### src/rtl/bram_stream_reader_if.sv
// Output word stream of the BRAM read sequencer (valid/ready handshake).
interface bram_stream_reader_if #(
  parameter int unsigned DW = 8
);
  logic [DW-1:0] m_data;
  logic          m_valid;
  logic          m_ready;

  modport master (output m_data, output m_valid, input m_ready);
  modport slave  (input m_data, input m_valid, output m_ready);
endinterface

### src/rtl/bram_stream_reader.sv
// Read-side BRAM sequencer: walks len addresses from base, hides the RAM read
// latency and presents the words as a backpressured valid/ready stream.
module bram_stream_reader #(
  parameter  int unsigned WIDTH = 0,
  parameter  int unsigned DEPTH = 1,
  localparam int unsigned DW    = 8 << WIDTH,
  localparam int unsigned AW    = 12 + DEPTH
) (
  input  logic          clk,
  input  logic          rst_n,
  input  logic          start,
  input  logic [AW-1:0] base,
  input  logic [AW:0]   len,
  output logic          busy,
  output logic          done,
  output logic [AW-1:0] raddr,
  input  logic [DW-1:0] rdata,
  bram_stream_reader_if.master m
);

  localparam int unsigned FIFO_N = 4;
  localparam int unsigned PTR_W  = 2;
  localparam int unsigned CNT_W  = 3;

  typedef enum logic {IDLE = 1'b0, RUN = 1'b1} state_t;

  state_t            state_q, state_d;
  logic              busy_d, done_d;
  logic [AW-1:0]     raddr_d;
  logic [AW:0]       rem_q, rem_d;
  logic              d1_q, d1_d, d2_q;
  logic [DW-1:0]     fifo_q [FIFO_N];
  logic [PTR_W-1:0]  wr_ptr_q, rd_ptr_q;
  logic [CNT_W-1:0]  count_q, count_d;
  logic [CNT_W-1:0]  occ_c;
  logic              pop_c, push_c, last_c;

  // Stream head decoded straight from FIFO registers
  assign m.m_valid = (count_q != CNT_W'(0));
  assign m.m_data  = fifo_q[rd_ptr_q];

  // Next-state, issue decision and FIFO occupancy
  always_comb begin
    state_d = state_q;
    busy_d  = busy;
    done_d  = 1'b0;
    raddr_d = raddr;
    rem_d   = rem_q;
    d1_d    = 1'b0;
    pop_c   = m.m_valid & m.m_ready;
    push_c  = d2_q;
    // Words already buffered or still in the RAM pipeline
    occ_c   = count_q + CNT_W'(d1_q) + CNT_W'(d2_q);
    last_c  = (rem_q == '0) && !d1_q && !d2_q && (count_q == CNT_W'(1)) && pop_c;
    case (state_q)
      IDLE: begin
        if (start) begin
          if (len != '0) begin
            state_d = RUN;
            busy_d  = 1'b1;
            raddr_d = base;
            rem_d   = len - (AW+1)'(1);
            d1_d    = 1'b1;
          end else begin
            done_d  = 1'b1;
          end
        end
      end
      RUN: begin
        if ((rem_q != '0) && ((occ_c - CNT_W'(pop_c)) <= CNT_W'(FIFO_N - 1))) begin
          raddr_d = raddr + AW'(1);
          rem_d   = rem_q - (AW+1)'(1);
          d1_d    = 1'b1;
        end
        if (last_c) begin
          state_d = IDLE;
          busy_d  = 1'b0;
          done_d  = 1'b1;
        end
      end
      default: state_d = IDLE;
    endcase
    count_d = count_q + CNT_W'(push_c) - CNT_W'(pop_c);
  end

  // Control and read-latency pipeline registers
  always_ff @(posedge clk) begin
    if (!rst_n) begin
      state_q <= IDLE;
      busy    <= 1'b0;
      done    <= 1'b0;
      raddr   <= '0;
      rem_q   <= '0;
      d1_q    <= 1'b0;
      d2_q    <= 1'b0;
    end else begin
      state_q <= state_d;
      busy    <= busy_d;
      done    <= done_d;
      raddr   <= raddr_d;
      rem_q   <= rem_d;
      d1_q    <= d1_d;
      d2_q    <= d1_q;
    end
  end

  // Four-entry output FIFO; storage cleared so no stale word survives reset
  always_ff @(posedge clk) begin
    if (!rst_n) begin
      for (int i = 0; i < FIFO_N; i++) fifo_q[i] <= '0;
      wr_ptr_q <= '0;
      rd_ptr_q <= '0;
      count_q  <= '0;
    end else begin
      if (push_c) begin
        fifo_q[wr_ptr_q] <= rdata;
        wr_ptr_q         <= wr_ptr_q + PTR_W'(1);
      end
      if (pop_c) rd_ptr_q <= rd_ptr_q + PTR_W'(1);
      count_q <= count_d;
    end
  end

endmodule

### src/flat_wrapper.sv
// flat-port wrapper written by rule: the top's interface ports become plain ports
module bram_stream_reader_flat 
#(
  parameter  int unsigned WIDTH = 0,
  parameter  int unsigned DEPTH = 1,
  localparam int unsigned DW    = 8 << WIDTH,
  localparam int unsigned AW    = 12 + DEPTH
)
  (clk, rst_n, start, base, len, busy, done, raddr, rdata, m_m_data, m_m_valid, m_m_ready);
  bram_stream_reader_if #(.DW((8))) m_i ();
  input  logic clk;
  input  logic rst_n;
  input  logic start;
  input  logic [AW-1:0] base;
  input  logic [AW:0] len;
  output logic busy;
  output logic done;
  output logic [AW-1:0] raddr;
  input  logic [DW-1:0] rdata;
  output wire logic [$bits(m_i.m_data)-1:0] m_m_data;
  output wire logic [$bits(m_i.m_valid)-1:0] m_m_valid;
  input wire logic [$bits(m_i.m_ready)-1:0] m_m_ready;
  assign m_m_data = m_i.m_data;
  assign m_m_valid = m_i.m_valid;
  assign m_i.m_ready = m_m_ready;
  bram_stream_reader #(.WIDTH(WIDTH), .DEPTH(DEPTH)) u_core (.clk(clk), .rst_n(rst_n), .start(start), .base(base), .len(len), .busy(busy), .done(done), .raddr(raddr), .rdata(rdata), .m(m_i));
endmodule
### config.mk
export PLATFORM = asap7
export DESIGN_NAME = bram_stream_reader_flat
export DESIGN_NICKNAME = d
export VERILOG_FILES = /design/src/rtl/bram_stream_reader_if.sv /design/src/rtl/bram_stream_reader.sv /design/src/flat_wrapper.sv
export SDC_FILE = /design/constraint.sdc
export NUM_CORES = 1
export LEC_CHECK = 0
export BUFFER_PORTS_ARGS = -buffer_cell BUFx3_ASAP7_75t_R
export CAP_MARGIN = 20
export CORE_MARGIN = 2
export CORE_UTILIZATION = 40
export CORNER = BC
export DETAILED_ROUTE_END_ITERATION = 6
export MAX_ROUTING_LAYER = M5
export PLACE_DENSITY_LB_ADDON = 0.15
export SLEW_MARGIN = 0
export SYNTH_ARGS = -nofsm -noshare
export SYNTH_HDL_FRONTEND = slang
export SYNTH_SLANG_ARGS = --single-unit
### constraint.sdc
# times in ps, capacitances in fF
create_clock -name clk -period 300 [get_ports clk]
set_input_delay 15 -clock clk [delete_from_list [all_inputs] [get_ports clk]]
set_output_delay 15 -clock clk [all_outputs]
set_load 10 [all_outputs]
==> results of run 1 <==
## critical path: cells and delay by family (launching register included)
family / cells / cell delay, ps
flip-flops: 1 / 57
AND/OR/NAND/NOR: 3 / 82
AO/OA/AOI/OAI: 2 / 61
adder cells (fa/ha/maj): 1 / 32
## flip-flops by register name, indices dropped and copies added (netlist names), named ones only
register and count:
u_core.fifo_q 32, u_core.rem_q 14, u_core.raddr 13, u_core.count_q 3, u_core.rd_ptr_q 2, u_core.wr_ptr_q 2, u_core.busy 1, u_core.d1_q 1
u_core.d2_q 1, u_core.done 1, u_core.state_q 1
## timing repair
| action | in CTS | in global routing |
|---|---|---|
| hold buffers | 28 | 1 |
| endpoints found under the hold margin | 43 | 1 |
| gates resized for setup | 0 | 0 |
## through the flow
stage / util (%) / instances / worst slack, ps / hold slack (ps)
2_1_floorplan: - / 527 / 23.3 / 18.6
3_3_place_gp: 45.7 / 657 / 49.5 / 30.7
3_5_place_dp: 45.7 / 657 / 46.1 / 30.7
4_1_cts: 48.9 / 701 / 49.5 / 0.832
5_1_grt: 49.0 / 702 / 41.1 / 0.224
6_report: 49.0 / 702 / 49.8 / 2.66
## cell families (layout without fill, tap and decap cells)
kind of cell	after synthesis	count (layout)	share of synthesized area [%]
DFF	73	73	33.8
xor gates and xnor gates	9	9	2.29
AOI/OAI and AO/OA	155	155	26.1
adders and majority gates	2	2	0.533
and+or+nand+nor	196	196	29.0
buffers and inverters	92	177	8.18
## how the worst max path moves through the flow
stage / startpoint / end / slack (ps) / cells after the start
detailed placement: u_core.count_q[2]$_SDFF_PN0_ / u_core.count_q[2]$_SDFF_PN0_ / 46 / 9
global placement: u_core.count_q[2]$_SDFF_PN0_ / u_core.count_q[2]$_SDFF_PN0_ / 49 / 9
finish: u_core.count_q[0]$_SDFF_PN0_ / u_core.rem_q[13]$_SDFFE_PN0P_ / 50 / 6
global route: u_core.count_q[0]$_SDFF_PN0_ / u_core.rem_q[13]$_SDFFE_PN0P_ / 41 / 6
CTS: u_core.count_q[2]$_SDFF_PN0_ / u_core.count_q[2]$_SDFF_PN0_ / 50 / 9
floorplan: u_core.count_q[2]$_SDFF_PN0_ / u_core.count_q[2]$_SDFF_PN0_ / 23 / 9
## routing by layer
metal | share of wire, % | routed length (um)
M3 | 46 | 654
M2 | 40 | 562
M7 | 0 | 0
M6 | 0 | 0
M4 | 9.2 | 130
M5 | 4.3 | 61
## power groups by stage
| stage | Clock, uW | Combinational, uW | Sequential (uW) |
|---|---|---|---|
| 2_1_floorplan | 0 | 361 | 466 |
| 3_3_place_gp | 0 | 409 | 479 |
| 3_5_place_dp | 0 | 411 | 480 |
| 4_1_cts | 374 | 420 | 466 |
| 5_1_grt | 387 | 435 | 468 |
| 6_report | 370 | 418 | 466 |
## cell type report
cell class	count	share of cell area [%]
inverter	62	3.65
multi-input combinational	362	49.1
clock inverter	2	0.530
sequential	73	28.7
clock buffer	14	3.32
tap	90	3.53
timing repair buffer	99	11.2
## placed cells by master (no fill, tap or decap), types with 13 or more instances in the layout
cell and n:
AOI21x1 16, BUFx3 69, AND4x1 13, NAND2x1 36, OA21x2 27, NOR2x1 31
INVx1 62, AND3x1 33, AO21x1 58, DFFHQNx1 73, OA211x2 19, OR3x1 18
OAI21x1 14, BUFx2 29, AND2x2 25
==> flow_metrics.env, run 1 <==
export IMPL_outcome="completed"
export IMPL_drt_initial_drc_count=139
export IMPL_antenna_left=0
export IMPL_rsz0062_at_grt="false"
export IMPL_synth_top_area_share_pct=33.8
export IMPL_internal_power_uw=837
export IMPL_postSynthAreaPerCell_um2=0.119
export IMPL_row_count=45
export IMPL_synth_cell_types=34
export IMPL_grt_start_max_net_pins=62
export IMPL_finalSetupTns_ps=0
export IMPL_powerDensity_nw_per_um2=16900
export IMPL_grt_pass1_vias=4596
export IMPL_gp_congestion=0.577
export IMPL_slew_viol_final=0
export IMPL_clock_latency_ps=48
export IMPL_critPathLaunchType="flip-flop"
export IMPL_yosysWarnings=1
export IMPL_initial_core_util_pct=41.5
export IMPL_cp_arrival_ps=290
export IMPL_regArea_um2=21.3
export IMPL_r2r_setup_slack_ps=50
export IMPL_netSwitchingPower_uw=417
export IMPL_fin_area_um2=74.3
export IMPL_crit_required_ps=340
export IMPL_fill_cells=814
export IMPL_cts_setup_buffers=0
export IMPL_syn_area_um2=62.9
export IMPL_critical_path_class="flip-flop to flip-flop"
export IMPL_grt_util_m2_pct=13.7
export IMPL_slew_headroom_pct=62.9
export IMPL_cp_max_fo=23
export IMPL_drcViolationCount=0
export IMPL_synth_seq_area_share_pct=33.8
export IMPL_die_w_um=16.5
export IMPL_io_buffers=62
export IMPL_worst_r2r_endpoint="u_core.rem_q[13]$_SDFFE_PN0P_"
export IMPL_dpl_cell_area_um2=69.3
export IMPL_root_buffer="BUFx4"
export IMPL_clock_power_share_pct=29.5
export IMPL_holdPathEnd="u_core.rem_q[10]$_SDFFE_PN0P_"
export IMPL_grt_util_m3_pct=11.7
export IMPL_hp_class="input port to flip-flop"
export IMPL_vias=4998
export IMPL_seqPwrFrac_pct=37.2
export IMPL_synth_top_area_cell="DFFHQNx1"
export IMPL_busiest_layer="M2"
export IMPL_cp_slowest_cell="DFFHQNx1"
export IMPL_p_total_uw=1250
export IMPL_hold_violations=0
export IMPL_r2r_cells=6
export IMPL_cts_tree="built"
export IMPL_cts_buffers=9
export IMPL_routed_wl_um=1410
export IMPL_crit_chain="MAJx2, OR4x1, NAND3x1, AO21x2, AND3x1, OA21x2"
export IMPL_core_area_um2=152
export IMPL_worst_pin_slew_ps=119
export IMPL_firstDrtPassIters=4
export IMPL_worstHoldStart="len[10]"
export IMPL_yosys_register_bits=73
export IMPL_period_share_pct=83.4
export IMPL_clkSinkCount=73
export IMPL_use_m4_pct=2.22
export IMPL_nets=647
export IMPL_dieArea_um2=274
export IMPL_switching_share_pct=33.2
export IMPL_synth_commonest_cells="73 x DFFHQNx1, 62 x INVx1, 58 x AO21x1"
export IMPL_max_vdd_ir_drop_v=0.00467
export IMPL_boundaryPins=63
export IMPL_synthArstFlopShare_pct=0
export IMPL_cts_max_level=3
export IMPL_multi_input_area_um2=36.5
export IMPL_clockBufferDepth=2
export IMPL_syn_nets=567
export IMPL_setup_viol=0
export IMPL_grt_pass1_wl_um=2230
export IMPL_power_leakage_uw=0.0480
export IMPL_die_height_um=16.5
export IMPL_maxCapViolations=0
export IMPL_fin_crit_ps=250
export IMPL_pwr_share_comb_pct=33.3
export IMPL_ys_flop_type="DFFHQNx1"
export IMPL_synthToLayoutAreaGrowth_pct=18.0
export IMPL_synth_area_top_cells="DFFHQNx1 34%, AO21x1 8.1%, NAND2x1 5.0%, AND3x1 4.6%, OA21x2 4.4%"
export IMPL_cp_slowest_stage_delay_ps=57
export IMPL_via_per_inst=7.12
export IMPL_track_usage_pct=8.00
export IMPL_clk_pin_slew_ps=18
export IMPL_syn_inst=527
export IMPL_drive_gt1_share_pct=34.6
export IMPL_synth_most_common_cell="DFFHQNx1"
export IMPL_wl_per_cell_um=2.01
export IMPL_worst_r2r_startpoint="u_core.count_q[0]$_SDFF_PN0_"
export IMPL_place_hpwl_um=1000
export IMPL_diodes=0
export IMPL_overflow=0
export IMPL_critPathCaptureType="flip-flop"
export IMPL_fin_skew_ps=3.43
export IMPL_hold_depth=4
export IMPL_max_freq_mhz=4000
No activity file was read; power rests on OpenSTA's default activity.
==> run 2, diff against run 1 <==
- clock period: 300 -> 225 ps (I/O delays scaled with it)
==> run 2 against run 1 <==
Critical path depth is 3 higher. Sequential share of layout area decreased by 1.4 points. Largest power group is now combinational logic. Clock power up 28%. Final area grew 5.4%. Power increased by 39%. Clock skew is 0.76 ps lower. Critical endpoint is now u_core.count_q[2]$_SDFF_PN0_.
==> flow_metrics.env, run 2 (synthesis results as in run 1) <==
export IMPL_clkSinkCount=73
export IMPL_track_usage_pct=8.32
export IMPL_layout_commonest_cell="BUFx3"
export IMPL_initial_core_util_pct=41.5
export IMPL_maxCapViolations=0
export IMPL_dieArea_um2=274
export IMPL_overflow=0
export IMPL_worst_pin_slew_ps=85.8
export IMPL_cp_max_fo=5
export IMPL_reg_top3="u_core.fifo_q (32), u_core.rem_q (14), u_core.raddr (13)"
export IMPL_critical_path_class="flip-flop to flip-flop"
export IMPL_p_total_uw=1740
export IMPL_largest_reg_flops=32
export IMPL_crit_required_ps=267
export IMPL_slew_viol_final=0
export IMPL_fin_skew_ps=2.67
export IMPL_via_per_inst=6.89
export IMPL_hp_class="input port to flip-flop"
export IMPL_period_share_pct=98.7
export IMPL_cp_arrival_ps=264
export IMPL_clock_latency_ps=48
export IMPL_place_hpwl_um=1050
export IMPL_nets=695
export IMPL_placedCellCount=691
export IMPL_core_area_um2=152
export IMPL_boundaryPins=63
export IMPL_final_core_util_pct=51.6
export IMPL_root_buffer="BUFx4"
export IMPL_clk_pin_slew_ps=18
export IMPL_power_leakage_uw=0.0525
export IMPL_firstDrtPassIters=4
export IMPL_wl_m3_um=698
export IMPL_wl_m2_um=560
export IMPL_drcViolationCount=0
export IMPL_synthToLayoutAreaGrowth_pct=24.4
export IMPL_powerDensity_nw_per_um2=22200
export IMPL_fin_crit_ps=222
export IMPL_dpl_cell_area_um2=72.6
export IMPL_vias=5167
export IMPL_antenna_left=0
export IMPL_grt_start_max_net_pins=62
export IMPL_fin_cells=750
export IMPL_io_buffers=62
export IMPL_cts_buffers=9
export IMPL_hold_violations=0
export IMPL_slew_headroom_pct=73.2
export IMPL_wl_per_cell_um=1.94
export IMPL_max_freq_mhz=4500
export IMPL_rsz0062_at_grt="true"
export IMPL_wl_m4_um=130
export IMPL_die_height_um=16.5
export IMPL_outcome="completed"
export IMPL_drive_gt1_share_pct=39.8
export IMPL_fin_area_um2=78.3
export IMPL_die_w_um=16.5
export IMPL_finalSetupTns_ps=0
export IMPL_cts_max_level=3
export IMPL_grt_pass1_vias=4888
export IMPL_cts_tree="built"
export IMPL_gp_congestion=0.573
export IMPL_max_vdd_ir_drop_v=0.00663
export IMPL_routed_wl_um=1460
export IMPL_grt_pass1_wl_um=2320
export IMPL_setup_viol=0
export IMPL_diodes=0
export IMPL_layout_common_cells="100 x BUFx3, 71 x DFFHQNx1, 62 x INVx1"
export IMPL_critPathLaunchType="flip-flop"
export IMPL_row_count=45
export IMPL_drt_initial_drc_count=162
export IMPL_critPathCaptureType="flip-flop"
export IMPL_cts_setup_buffers=0
export IMPL_largest_register="u_core.fifo_q"
export IMPL_clockBufferDepth=2
run 2: cell types whose count changed in the layout (fill, tap and decap cells not counted), sizes merged:
| cell | change |
|---|---|
| BUF | +49 |
| CKINVDC | -1 |
run 2: power breakdown:
| group | switching, uW | internal (uW) | total, uW |
|---|---|---|---|
| Combinational | 347 | 320 | 667 |
| Sequential | 33.7 | 564 | 598 |
| Clock | 182 | 291 | 474 |
run 2: layout make-up:
| type | count | area (um^2) |
|---|---|---|
| Inverter | 62 | 2.71 |
| Fill cell | 805 | 73.3 |
| Timing Repair Buffer | 147 | 12.4 |
| Multi-Input combinational cell | 362 | 36.7 |
| Sequential cell | 73 | 21.3 |
| Clock inverter | 1 | 0.0729 |
| Clock buffer | 15 | 2.45 |
| Tap cell | 90 | 2.62 |
run 2: per-layer routing:
metal / GRT usage, % / part of all wire, % / up-vias
M4: 2.89 / 8.9 / 56
M3: 12.7 / 48 / 243
M7: - / 0 / -
M1: - / - / 2094
M6: - / 0 / 0
M2: 13.3 / 38 / 2774
M5: 2.33 / 4.5 / 0
run 2: worst max-delay path, cell delays in order (launching register included):
cell	delay, ps
DFFHQNx1	45
BUFx3	22
NAND2x2	10
AND2x4	14
XNOR2x2	26
OR2x2	19
FAx1	17
XOR2x2	28
XNOR2x2	20
AND2x2	14
run 2: what timing repair did:
action                                 4_1_cts  5_1_grt
resized for setup                            0        1
setup endpoints to repair                    0        5
hold buffers                                42        1
endpoints found under the hold margin       50        2
run 2: path summary, 6_finish.rpt:
kind                                     startpoint                                 to  slack, ps  depth (start not counted)
setup / recovery       u_core.count_q[0]$_SDFF_PN0_       u_core.count_q[2]$_SDFF_PN0_          3                          9
setup reg to reg       u_core.count_q[0]$_SDFF_PN0_       u_core.count_q[2]$_SDFF_PN0_          3                          9
hold / removal                             rdata[4]  u_core.fifo_q[1][4]$_SDFFCE_PN0P_          2                          4
hold reg to reg   u_core.fifo_q[1][7]$_SDFFCE_PN0P_  u_core.fifo_q[1][7]$_SDFFCE_PN0P_         45                          2
run 2: metrics by stage:
stage | hold slack, ps | setup WS, ps
2_1_floorplan | 14.8 | -17.7
3_3_place_gp | 26.9 | 4.31
3_5_place_dp | 27.1 | 2.28
4_1_cts | 0.0833 | 2.43
5_1_grt | 0.0848 | -3.19
6_report | 2.22 | 2.84
==> run 3, diff against run 2 <==
- clock period: 225 -> 260 ps (I/O delays scaled with it)
==> run 3 against run 2 <==
Global-route usage fell by 0.24 points. Worst setup slack better by 15 ps. Utilization is 2.3 points lower. Die area unchanged. Power shrank 21%. Largest cell class unchanged. First-iteration DRC count decreased by 28%. Hold slack better by 0.19 ps. Highest routed layer unchanged. Combinational power is 24% lower.
==> flow_metrics.env, run 3 (synthesis results as in run 1) <==
export IMPL_outcome="completed"
export IMPL_hold_slack_ps=2.42
export IMPL_drt_initial_drc_count=116
export IMPL_via_per_inst=6.99
export IMPL_setup_viol=0
export IMPL_dieArea_um2=274
export IMPL_slew_headroom_pct=65.5
export IMPL_grt_start_max_net_pins=39
export IMPL_wl_m3_um=654
export IMPL_max_vdd_ir_drop_v=0.00558
export IMPL_gp_congestion=0.583
export IMPL_boundaryPins=63
export IMPL_crit_required_ps=301
export IMPL_drcViolationCount=0
export IMPL_track_usage_pct=8.08
export IMPL_cts_resized=0
export IMPL_nets=661
export IMPL_diodes=0
export IMPL_clk_pin_slew_ps=21
export IMPL_cp_arrival_ps=284
export IMPL_initial_core_util_pct=41.5
export IMPL_hp_class="input port to flip-flop"
export IMPL_dpl_cell_area_um2=70.1
export IMPL_fin_crit_ps=243
export IMPL_hold_violations=0
export IMPL_layout_common_cells="77 x BUFx3, 72 x DFFHQNx1, 62 x INVx1"
export IMPL_cts_buffers=9
export IMPL_period_share_pct=93.3
export IMPL_worst_r2r_startpoint="u_core.count_q[0]$_SDFF_PN0_"
export IMPL_clkSinkCount=73
export IMPL_place_hpwl_um=1030
export IMPL_wl_m2_um=582
export IMPL_drive_gt1_share_pct=36.4
export IMPL_p_total_uw=1380
export IMPL_powerDensity_nw_per_um2=18500
export IMPL_cts_max_level=3
export IMPL_max_freq_mhz=4120
export IMPL_rsz0062_at_grt="false"
export IMPL_synthToLayoutAreaGrowth_pct=18.9
export IMPL_die_w_um=16.5
export IMPL_clockBufferDepth=2
export IMPL_wl_per_cell_um=1.98
export IMPL_clock_latency_ps=48
export IMPL_row_count=45
export IMPL_antenna_left=0
export IMPL_fin_skew_ps=3.30
export IMPL_cp_max_fo=23
export IMPL_critical_path_class="flip-flop to flip-flop"
export IMPL_firstDrtPassIters=4
export IMPL_power_leakage_uw=0.0485
export IMPL_routed_wl_um=1420
export IMPL_critPathLaunchType="flip-flop"
export IMPL_reg_top3="u_core.fifo_q (32), u_core.rem_q (14), u_core.raddr (13)"
export IMPL_slew_viol_final=0
export IMPL_cp_startpoint="u_core.count_q[0]$_SDFF_PN0_"
export IMPL_grt_pass1_vias=4654
export IMPL_critPathCaptureType="flip-flop"
export IMPL_die_height_um=16.5
export IMPL_root_buffer="BUFx4"
export IMPL_maxCapViolations=0
export IMPL_io_buffers=62
export IMPL_largest_register="u_core.fifo_q"
export IMPL_worstHoldStart="rdata[2]"
export IMPL_worst_pin_slew_ps=110
export IMPL_fin_area_um2=74.8
export IMPL_vias=5007
export IMPL_grt_pass1_wl_um=2260
export IMPL_cts_tree="built"
export IMPL_layout_commonest_cell="BUFx3"
export IMPL_setup_slack_ps=17.4
export IMPL_dp_slack_ps=20.1
export IMPL_overflow=0
export IMPL_wl_m4_um=116
export IMPL_core_area_um2=152
export IMPL_finalSetupTns_ps=0
export IMPL_largest_reg_flops=32
## run 3: area by class of cell
class / count / area (um^2)
well taps: 90 / 2.62
flip-flops and latches: 73 / 21.3
fillers: 835 / 76.7
clock buffers: 11 / 1.47
inverters: 62 / 2.71
multi-input cells: 362 / 36.5
repair buffers: 113 / 9.43
clock inverters: 5 / 0.729
## run 3: where the power goes
part | internal [uW] | leakage, uW | switching (uW)
registers | 486 | 0.0120 | 47.4
logic | 237 | 0.0349 | 271
clock network | 159 | 0.00165 | 180
## run 3: timing repair
| item | 4_1_cts | 5_1_grt |
|---|---|---|
| hold endpoints to repair | 46 | 2 |
| hold buffers | 33 | 2 |
| setup buffers | 0 | 0 |
## run 3: final timing paths
| check | to | slack [ps] | depth (start not counted) |
|---|---|---|---|
| worst max register to register | u_core.rem_q[13]$_SDFFE_PN0P_ | 17 | 6 |
| worst max-delay path | u_core.rem_q[13]$_SDFFE_PN0P_ | 17 | 6 |
| worst min register to register | u_core.d2_q$_SDFF_PN0_ | 42 | 1 |
| worst min-delay path | u_core.fifo_q[2][2]$_SDFFCE_PN0P_ | 2 | 4 |
## run 3: worst max-delay path, stage by stage (launching register included)
cell,delay (ps)
DFFHQNx1,60
MAJx2,33
OR4x1,31
NAND3x1,14
AO21x2,43
AND3x1,28
OA21x2,16
## run 3: metal layers
metal | GRT usage [%] | part of all wire [%] | vias to the layer above
M5 | 2.60 | 4.7 | 0
M3 | 11.8 | 46 | 267
M7 | - | 0 | -
M2 | 13.9 | 41 | 2660
M1 | - | - | 2026
M6 | - | 0 | 0
M4 | 2.09 | 8.2 | 54
## run 3: stage by stage
step / cells / util, %
final: 716 / 49.4
after global routing: 716 / 49.4
after CTS: 714 / 49.3
after detailed placement: 665 / 46.2
after global placement: 665 / 46.2
after floorplan: 527 / -
